## src/rtl/spi_flash_responder.sv

```systemverilog
// rtl/spi_flash_responder.sv - mode-3 SPI serial-flash responder (read, JEDEC ID, status)
// sck is sampled directly in the clk domain; miso is registered one clk after each sck fall.
module spi_flash_responder (
    input  logic        clk,
    input  logic        reset,
    input  logic        spi_cs_b,
    input  logic        spi_sck,
    input  logic        spi_mosi,
    output logic        spi_miso,
    input  logic        busy,
    output logic [23:0] mem_addr,
    output logic        mem_rd,
    input  logic [7:0]  mem_rdata
);

    localparam logic [23:0] JEDEC_ID = 24'hEF4016;

    typedef enum logic [2:0] {
        S_IDLE,
        S_CMD,
        S_ADDR,
        S_READ,
        S_ID,
        S_STATUS,
        S_IGNORE
    } state_t;

    state_t      state;
    state_t      state_next;
    logic        sck_q;
    logic [6:0]  rx;
    logic [6:0]  tx;
    logic [7:0]  prefetch;
    logic [2:0]  bit_cnt;
    logic [1:0]  addr_cnt;
    logic [1:0]  id_idx;
    logic        fetch_cap;

    logic        rise;
    logic        fall;
    logic        byte_done;
    logic [7:0]  rx_byte;
    logic [7:0]  tx_src;

    assign rise      = !sck_q && spi_sck && !spi_cs_b;
    assign fall      = sck_q && !spi_sck && !spi_cs_b;
    assign byte_done = rise && (bit_cnt == 3'd7);
    assign rx_byte   = {rx, spi_mosi};

    always_comb begin
        state_next = state;
        if (spi_cs_b) begin
            state_next = S_IDLE;
        end else begin
            case (state)
                S_IDLE: state_next = S_CMD;
                S_CMD: begin
                    if (byte_done) begin
                        case (rx_byte)
                            8'h03:   state_next = S_ADDR;
                            8'h9F:   state_next = S_ID;
                            8'h05:   state_next = S_STATUS;
                            default: state_next = S_IGNORE;
                        endcase
                    end
                end
                S_ADDR: begin
                    if (byte_done && (addr_cnt == 2'd2)) state_next = S_READ;
                end
                default: state_next = state;
            endcase
        end
    end

    // Byte handed to the shifter at each byte-boundary fall; 0xFF keeps miso high elsewhere.
    always_comb begin
        tx_src = 8'hFF;
        case (state)
            S_READ:   tx_src = prefetch;
            S_STATUS: tx_src = {7'b0, busy};
            S_ID: begin
                case (id_idx)
                    2'd0:    tx_src = JEDEC_ID[23:16];
                    2'd1:    tx_src = JEDEC_ID[15:8];
                    2'd2:    tx_src = JEDEC_ID[7:0];
                    default: tx_src = 8'hFF;
                endcase
            end
            default: tx_src = 8'hFF;
        endcase
    end

    always_ff @(posedge clk or posedge reset) begin
        if (reset) begin
            state     <= S_IDLE;
            sck_q     <= 1'b1;
            spi_miso  <= 1'b1;
            mem_rd    <= 1'b0;
            mem_addr  <= 24'h0;
            rx        <= 7'h0;
            tx        <= 7'h7F;
            prefetch  <= 8'h0;
            bit_cnt   <= 3'd0;
            addr_cnt  <= 2'd0;
            id_idx    <= 2'd0;
            fetch_cap <= 1'b0;
        end else begin
            state     <= state_next;
            sck_q     <= spi_sck;
            mem_rd    <= 1'b0;
            fetch_cap <= mem_rd;
            if (fetch_cap) prefetch <= mem_rdata;

            if (spi_cs_b) begin
                bit_cnt  <= 3'd0;
                spi_miso <= 1'b1;
                tx       <= 7'h7F;
            end else if (state == S_IDLE) begin
                bit_cnt  <= 3'd0;
                addr_cnt <= 2'd0;
                id_idx   <= 2'd0;
            end else begin
                if (rise) begin
                    rx      <= rx_byte[6:0];
                    bit_cnt <= bit_cnt + 3'd1;
                end
                if (fall) begin
                    if (bit_cnt == 3'd0) begin
                        tx       <= tx_src[6:0];
                        spi_miso <= tx_src[7];
                        if ((state == S_ID) && (id_idx != 2'd3)) id_idx <= id_idx + 2'd1;
                        // Send the prefetched byte, then fetch the next address behind it.
                        if (state == S_READ) begin
                            mem_addr <= mem_addr + 24'd1;
                            mem_rd   <= 1'b1;
                        end
                    end else begin
                        tx       <= {tx[5:0], 1'b1};
                        spi_miso <= tx[6];
                    end
                end
                if ((state == S_ADDR) && byte_done) begin
                    case (addr_cnt)
                        2'd0:    mem_addr[23:16] <= rx_byte;
                        2'd1:    mem_addr[15:8]  <= rx_byte;
                        default: mem_addr[7:0]   <= rx_byte;
                    endcase
                    addr_cnt <= addr_cnt + 2'd1;
                    if (addr_cnt == 2'd2) mem_rd <= 1'b1;
                end
            end
        end
    end

endmodule

```

## config.mk

```make
export PLATFORM = ihp-sg13g2
export DESIGN_NAME = spi_flash_responder
export DESIGN_NICKNAME = d
export VERILOG_FILES = /design/src/rtl/spi_flash_responder.sv
export SDC_FILE = /design/constraint.sdc
export NUM_CORES = 1
export LEC_CHECK = 0
export BUFFER_PORTS_ARGS = -buffer_cell sg13g2_buf_2
export CAP_MARGIN = 20
export CORE_AREA = 18 18 140 143
export CTS_CLUSTER_SIZE = 5
export DETAILED_ROUTE_END_ITERATION = 10
export DIE_AREA = 0 0 158 161
export GPL_TIMING_DRIVEN = 0
export HOLD_SLACK_MARGIN = 0.02
export PLACE_DENSITY = 0.59
export SYNTH_ARGS = -nofsm -noshare
export SYNTH_HDL_FRONTEND = slang
export SYNTH_SLANG_ARGS = --single-unit
```

## constraint.sdc

```tcl
create_clock -name clk -period 3.6 [get_ports clk]
set_clock_uncertainty 0.15 [all_clocks]
set_input_delay 0.54 -clock clk [delete_from_list [all_inputs] [get_ports clk]]
set_output_delay 0.54 -clock clk [all_outputs]
set_load 0.01 [all_outputs]
```

Word level (Yosys, flattened, before mapping)
Cells that the tools add are included.

cells by class
  bitwise operators = 2
  eq/ne operators = 17
  mux-type cells = 38
  reductions and logical operators = 29
  $add $sub $neg = 4

operator list
  kind                   count
  $mux 24                4
  $pmux 8 s3             2
  $mux 7                 4
  $add 24x1->24 const B  1
  $mux 8                 3
  $mux 3                 6
  $pmux 3 s3             2
  $mux 2                 6
  $mux 1                 11
  $reduce_bool 2->1      5
  $eq 3x3->1 const B     3
  $eq 8x2->1 const B     1
  $eq 8x3->1 const B     1
  $eq 8x8->1 const B     1
  $logic_and 1x1->1      8
  $eq 3x2->1 const B     2
  $logic_not 3->1        2
  $ne 3x3->1 const B     2
  $reduce_and 2->1       3
  $reduce_and 3->1       2
  $add 2x1->2 const B    2
  $eq 2x1->1 const B     2
  $eq 2x2->1 const B     2
  $logic_not 2->1        2
  9 further kinds        13

word-level totals
  input port bits = 14
  bits in registers = 60

Longest topological paths before layout
Gate-level depths: netlist of run 1.

  depth after elaboration = 8
  depth in mapped cells = 8
  depth with buffers taken out = 5

Least setup slack after synthesis of run 1
No wires, ideal clock.

  path type = input-to-reg
  start point = input spi_sck
  end point = register mem_addr[21]
  path buffers = 0
  stages on the path = 5
  path slack = 1,865 ps
  arrival time = 1,447 ps
  cells stage by stage = nor3_1 > nand4_1 > nor4_2 > nand3_1 > a221oi_1

between the ends
  longest elaborated chain between the ends = 6

ends and longest elaborated chain
  item                            line  source
  start, declared                 7     input logic spi_sck,
  $logic_not 1->1                 46    assign fall = sck_q && !spi_sck && !spi_cs_b;
  $logic_and 1x1->1 (2 in a row)  46
  $mux 24                         127   if (fall) begin
  $mux 8                          143   case (addr_cnt)
  $mux 24 (*)                     142   if ((state == S_ADDR) && byte_done) begin
  end signal, assigned            134   mem_addr <= mem_addr + 24'd1;
  end signal, assigned            144   2'd0: mem_addr[23:16] <= rx_byte;
  end, declared                   11    output logic [23:0] mem_addr,

Mark *: on every way between the ends. The rest lies on a longest branch, timed or not.
A chain may end at the register's enable or synchronous reset.

Worst setup path after layout of run 1
  start point = input spi_cs_b
  end point = register mem_addr[16]

between the ends
  longest elaborated chain between the ends = 5

ends and longest elaborated chain
  item                                          line      source
  start, declared                               6         input logic spi_cs_b,
  $logic_not 1->1                               45, 46
  $logic_and 1x1->1 (on tied branches)          46, 45
  $mux 24 or $logic_and 1x1->1 (tied branches)  127, 47
  $mux 8 or $logic_and 1x1->1 (tied branches)   143, 142
  $mux 24                                       142

Parallel ways exist; a longest one is shown, timed or not.

==> metrics.md, run 1 <==
| Metric | Value |
|---|---|
| Outcome | finished, violations left |
| Violated checks | fanout limit |
| Core area | 0.0147 sq mm |
| Pin count of the biggest net entering global routing | 17 |
| WL Metal3 | 5130 microns |
| Syn_nets | 375 |
| Initial antenna violation count | 0 |
| PostCTS Resize Cnt | 0 |
| H-tree depth | 4 |
| Syn Inst Count | 361 |
| Top cell type's share of synthesized area | 51.0% |
| Die footprint | 0.0254 sq mm |
| Critical Path, Cell by Cell | buf_2, buf_1, buf_1, nor2_1, nand4_1, buf_2, buf_1, nor2_1, buf_1, buf_1, nor3_1, a221oi_1 |
| Placed cell area | 0.00628 sq mm |
| Most frequent cells in the layout | dfrbpq_1, buf_2, o21ai_1, nand2_1, inv_1 |
| Worst flop-to-flop path startpoint | bit_cnt[0] |
| Total Neg Setup Slack | 0 ns |
| Setup-failing EPs final | 0 |
| Via count | 2,904 |
| Hold_sp | mem_rd |
| CTS Root Cell | buf_4 |
| Critical path required time | 3.62 ns |
| Fin util | 45.6% |
| Synth area leader | dfrbpq_1 |
| Leakage | 531 nW |
| Sequential cell area fraction in the yosys report | 51.0% |
| Post-Route WL | 12,000 microns |
| Most used cell, CP | buf_1 |
| Critical path class | in -> reg |
| Initial core utilization | 39.3% |
| Crit. End Element | flop |
| Wire per inst | 27.1 microns |
| Metal2 wire length | 6470 microns |
| Tcrit/Tclk final | 57.3% |
| Critical path's largest stage delay | 0.24 ns |
| Die W | 158 microns |
| Netlist Area Pre-Place | 0.00577 sq mm |
| Proportion of layout cells with a drive suffix above 1 | 14.2% |
| Pwr Density | 283 mW/mm^2 |
| # diodes | 0 |
| Worst EP arrival | 2.08 ns |
| Post-CTS Repair Setup Buffers | 0 |
| DRC viols | 0 |
| Clock buffer depth | 2 |
| Pre-CTS setup slack | 1.22 ns |
| Area Growth Syn to Fin | 16.1% |
| RSZ-0062 raised after global routing | false |
| Drt first pass iters | 4 |
| Hold violation count in the final report | 0 |
| Avg Inst Size Synth | 16.0 sq um |
| Max Slew Vio Count | 0 |
| CP startpoint kind | input pin |
| Largest fanout on the critical path | 8 |
| # clock sinks | 60 |
| Hold Crit Class | reg -> reg |
| Fillcell total | 884 |
| Top_reg_cell synth | dfrbpq_1 |
| Fmax | 485 MHz |
| IO Count | 40 |
| Post-layout worst setup margin | 1.54 ns |
| Num CTS Buffers | 17 |
| CTS clk-pin slew, worst paths | 0.03 ns |
| Metal4 routed WL | 395 microns |
| VDD IR-drop max | 3.49 mV |
| Tot GR Track Use | 6.52% |
| Final instance area | 0.00670 sq mm |
| Drt via density | 6.56 |
| TritonCTS clock tree | done |
| Synth top area cells | dfrbpq_1, o21ai_1, nand2_1 |
| Most common cell after layout, fill and taps aside | dfrbpq_1 |
| MaxCap Viol Count | 0 |
| Synth warnings | 1 |
| First-pass GRT wire length | 18,700 microns |
| CP startpoint | spi_cs_b |
| Worst skew pair latency | 0.33 ns |
| Chip height | 161 microns |
| Vias in the first global route | 2,859 |
| Tapcell count | 0 |
| Cts hold-fix bufs | 0 |
| Post-synthesis cell type count | 31 |
| Worst slew pin tran | 0.385 ns |
| Gpl congestion | 0.489 |
| Post-route ant nets | 0 |
| Post-route minimum period | 2.06 ns |
| Initial DRC Count | 223 |
| DP HPWL | 9300 microns |
| # rows | 32 |
| R2r setup slk | 1.61 ns |
| Max-fanout violation count | 1 |
| Relative slew slack | 84.7% |
| GRT overflow | 0 |
| PortBufs | 39 |
| Crit-path slowest cell | nor2_1 |
| Post-synthesis register bit count | 60 |
| Final #Nets | 455 |
-- final cells by class --
cell class              count  area [sq um]  area share [%]
flip-flops and latches     60          2940            43.9
multi-input cells         255          2550            38.1
clock buffers              17           392            5.85
plain buffers              14           105            1.57
repair buffers             61           513            7.67
inverters                  32           174            2.60
clock inverters             4          21.8           0.325
-- state kept, by name (all words and copies together), names as in the netlist --
signal	count
fetch_cap	1
sck_q	1
rx	7
mem_rd	1
prefetch	8
id_idx	2
spi_miso	1
bit_cnt	3
tx	7
mem_addr	24
addr_cnt	2
state	3
-- path summary, 6_finish.rpt --
path	to	cells after the start
worst max register to register	mem_addr[16]	9
worst max-delay path	mem_addr[16]	12
min in group asynchronous	mem_addr[4]	3
max in group asynchronous	rx[5]	5
worst min-delay path	fetch_cap	0
worst min register to register	fetch_cap	0
-- layer usage --
layer	up-vias	global-route usage, %	part of all wire, %
Metal2	1332	16.5	54
Metal1	1502	-	-
Metal4	0	0	3.3
Metal5	-	0	0
Metal3	70	10.2	43
-- where the power goes --
part / switching [mW] / internal [mW]
combinational: 0.147 / 0.103
clock: 0.194 / 0.337
sequential: 0.0696 / 1.04
-- logic make-up after synthesis --
family	after synthesis	synth area share, %
simple gates	164	26.2
compound gates	77	14.0
flops	60	51.0
buf+inv	46	4.84
mux	8	2.52
xor+xnor	6	1.51
-- critical path, delay by kind of cell --
kind                   cells  cell delay, ns
buffers and inverters      7            0.90
AO/OA/AOI/OAI              1            0.12
AND/OR/NAND/NOR            4            0.52
-- synthesized netlist by cell type (6+ instances only) --
cell / instances
nand3_1: 9
and2_1: 7
inv_1: 32
nand2_1: 38
nor2_1: 24
nor3_1: 21
a221oi_1: 14
nor2b_1: 10
or2_1: 9
a21oi_1: 10
a22oi_1: 12
o21ai_1: 38
mux2_1: 8
nand2b_1: 6
nor4_1: 16
buf_1: 12
nand4_1: 9
dfrbpq_1: 60
-- metrics by stage --
step / total power, mW / hold slack [ns] / instances
6_report: 1.89 / 0.0572 / 443
5_1_grt: 1.98 / 0.0648 / 443
4_1_cts: 1.90 / 0.0560 / 443
3_5_place_dp: 1.37 / 0.0487 / 422
3_3_place_gp: 1.36 / 0.0453 / 400
2_1_floorplan: 1.27 / 0.0671 / 361
(Power assumes the default switching activity.)
==> inputs of run 2 (changes only) <==
Settings changed: ABC_AREA set to 1, CORE_AREA 18 18 140 143 to 18 18 136 139, DIE_AREA 0 0 158 161 to 0 0 154 157, PLACE_DENSITY 0.59 to 0.6.
Clock period 3.6 ns to 1.96 ns, I/O delays scaled along.
==> metrics.md, run 2 <==
| Metric | Value |
|---|---|
| Fmax | 493 MHz |
| Max-fanout violation count | 1 (unchanged) |
| Initial antenna violation count | 0 (unchanged) |
| Cells on worst reg2reg path | 15 (+6) |
| IO Count | 40 (unchanged) |
| Fin util | 48.9% (+3.3 points) |
| Synth warnings | 1 (unchanged) |
| Clock buffer depth | 2 (unchanged) |
| Worst slew pin tran | 0.348 ns (-0.0363 ns) |
| Gpl congestion | 0.469 (-4.0%) |
| CTS clk-pin slew, worst paths | 0.03 ns (about the same) |
| Pin count of the biggest net entering global routing | 17 (unchanged) |
| Post-synthesis cell type count | 24 (-23%) |
| # clock sinks | 60 (unchanged) |
| Sequential cell area fraction in the yosys report | 54.1% (+3.1 points) |
| FF/Latch Area | 0.00295 sq mm (+0.25%) |
| Proportion of layout cells with a drive suffix above 1 | 17.1% (+2.9 points) |
| PortBufs | 39 (unchanged) |
| CP delay by family, top | simple AND/OR/NAND/NOR gates |
| Netlist Area Pre-Place | 0.00543 sq mm (-5.8%) |
| Initial core utilization | 39.4% (+0.17 points) |
| Via count | 2,747 (-5.4%) |
| Critical path class | reg -> reg |
| Avg Inst Size Synth | 15.2 sq um (-4.7%) |
| Leakage | 473 nW (-11%) |
| Final instance area | 0.00674 sq mm (+0.70%) |
| Initial DRC Count | 148 (-34%) |
| Largest register FFs | 24 (unchanged) |
| Violated checks | fanout limit, setup timing |
| Post-route minimum period | 2.03 ns |
| Die footprint | 0.0242 sq mm (-5.0%) |
| RSZ-0062 raised after global routing | true |
| Top flop regs | mem_addr x24, prefetch x8 |
| Critical Path, Cell by Cell | inv_4, nand3_1, nor2_2, nand4_1, nor3_2, nand4_1, nor3_2, nand4_1, buf_2, nor3_2, buf_8, nand3_1, nand2b_1, nand3_1, nand2_1 |
| Tcrit/Tclk final | 104% |
| Drt first pass iters | 4 (unchanged) |
| Core area | 0.0138 sq mm (-6.2%) |
| Tot GR Track Use | 6.34% (-0.18 points) |
| Max Slew Vio Count | 0 (unchanged) |
| Pre-CTS setup slack | -0.761 ns (-1.98 ns) |
| Metal4 Usage GRT | 0.0972% (+0.097 points) |
| GRT overflow | 0 (unchanged) |
| Post-layout worst setup margin | -0.0687 ns (-1.61 ns) |
| Syn Inst Count | 357 (-1.1%) |
| Final #Nets | 480 (+5.5%) |
| Post-Route WL | 10,700 microns (-11%) |
| Worst EP arrival | 2.09 ns (about the same) |
| Crit-path slowest cell | dfrbpq_2 |
| Top_reg_cell synth | dfrbpq_1 |
| CP bufs+invs | 3 (-4) |
| DRC viols | 0 (unchanged) |
| Worst skew pair latency | 0.33 ns (about the same) |
| Pwr Density | 520 mW/mm^2 (+84%) |
| DP HPWL | 7750 microns (-17%) |
| Chip height | 157 microns (-2.5%) |
| Critical path required time | 2.02 ns (-1.60 ns) |
| VDD IR-drop max | 6.98 mV (+100%) |
| First-pass GRT wire length | 17,200 microns (-8.3%) |
| CP startpoint kind | flop |
| Vias in the first global route | 2,864 (+0.17%) |
| Syn_nets | 371 (-1.1%) |
| CTS Root Cell | buf_4 |
| Largest fanout on the critical path | 7 (-1) |
| Critical path's largest stage delay | 0.21 ns (-0.03 ns) |
| Outcome | finished, violations left |
| Multi-input logic area | 0.00218 sq mm (-15%) |
| DP Cell Count | 410 (-2.8%) |
| Wire per inst | 22.9 microns (-15%) |
| Hold Crit Class | reg -> reg |
| Post-synthesis register bit count | 60 (unchanged) |
| Synth area leader | dfrbpq_1 |
| Setup-failing EPs final | 10 (+10) |
| Fillcell total | 848 (-4.1%) |
| Fin cells | 468 (+5.6%) |
| # diodes | 0 (unchanged) |
| Post-route ant nets | 0 (unchanged) |
| Metal2 global-route usage | 15.6% (-0.84 points) |
| Relative slew slack | 86.1% (+1.4 points) |
| Metal3 Use GR | 10.3% (+0.14 points) |
| # rows | 31 (-3.1%) |
| MaxCap Viol Count | 0 (unchanged) |
| Placed cell area | 0.00590 sq mm (-6.1%) |
| Register bank with the most flops | mem_addr |
| TritonCTS clock tree | done |
| Crit. End Element | flop |
| Top cell type's share of synthesized area | 54.1% (+3.1 points) |
| Most common cell after layout, fill and taps aside | nand2_1 |
| Drt via density | 5.87 (-10%) |
| Hold depth | 0 (unchanged) |
| Area Growth Syn to Fin | 24.1% |
| Grt peak-use layer | Metal2 |
| Hold violation count in the final report | 0 (unchanged) |
| Die W | 154 microns (-2.5%) |
| H-tree depth | 4 (unchanged) |
| Most frequent cells after synthesis | nand2_1, dfrbpq_1, inv_1 |
| Num CTS Buffers | 17 (unchanged) |
| Synth top area cells | dfrbpq_1, nand2_1, o21ai_1 |
| Tapcell count | 0 (unchanged) |
| CP Depth | 15 (+3) |
| Count leader, synth | nand2_1 |
| Most frequent cells in the layout | nand2_1, inv_1, dfrbpq_1 |
[run 2: cell count changes after synthesis, moves of 7 or more]
cell,delta
a221oi_1,-14
buf_1,-8
inv_1,+23
nand2_1,+29
nand3_1,+27
nor2_1,-7
nor2b_1,-9
nor3_1,-9
nor4_1,-15
o21ai_1,+10
or2_1,-8
[run 2: kinds of logic (layout without fill, tap and decap cells)]
kind of cell           Yosys count  count (layout)  synth area share, %
DFF                             60              60                 54.1
AOI/OAI and AO/OA               63              63                 10.9
muxes                            9               9                 3.01
buffers and inverters           60             171                 6.31
and+or+nand+nor                165             165                 25.7
[run 2: through the flow]
stage,setup TNS (ns),hold slack (ns),power (mW)
2_1_floorplan,-0.854,0.0671,2.35
3_3_place_gp,-19.02,0.0569,2.50
3_5_place_dp,-7.94,0.0492,2.51
4_1_cts,-1.47,0.0588,3.51
5_1_grt,-2.60,0.0614,3.67
6_report,-0.374,0.0585,3.51
[run 2: final cells by class]
| cell class | count | area share (%) |
|---|---|---|
| flip-flops and latches | 60 | 43.7 |
| multi-input cells | 237 | 32.3 |
| repair buffers | 90 | 12.6 |
| clock buffers | 17 | 5.81 |
| inverters | 55 | 4.57 |
| plain buffers | 5 | 0.646 |
| clock inverters | 4 | 0.323 |
[run 2: worst paths after layout]
| path | from | endpoint | slack [ns] |
|---|---|---|---|
| setup / recovery | state[2] | mem_addr[20] | -0.07 |
| hold / removal | mem_rd | fetch_cap | 0.06 |
| setup reg to reg | state[2] | mem_addr[20] | -0.07 |
| hold reg to reg | mem_rd | fetch_cap | 0.06 |
| max in group asynchronous | reset | state[2] | 0.82 |
| min in group asynchronous | reset | mem_addr[22] | 0.19 |
[run 2: power breakdown]
group | internal [mW] | total, mW | switching [mW]
clock | 0.619 | 0.967 | 0.348
combinational | 0.199 | 0.508 | 0.309
sequential | 1.93 | 2.03 | 0.105
[run 2: routing by layer]
layer | up-vias | share of wire, % | wire length [microns]
Metal3 | 49 | 46 | 4880
Metal1 | 1450 | - | -
Metal5 | - | 0 | 0
Metal2 | 1248 | 52 | 5610
Metal4 | 0 | 2.1 | 223
[run 2: timing repair]
item / CTS / global route
hold buffers: 10 / 0
gates resized for setup: 11 / 8
pin swaps: 13 / 13
endpoints found under the setup margin: 16 / 15
setup buffers: 19 / 12
endpoints found under the hold margin: 11 / 0
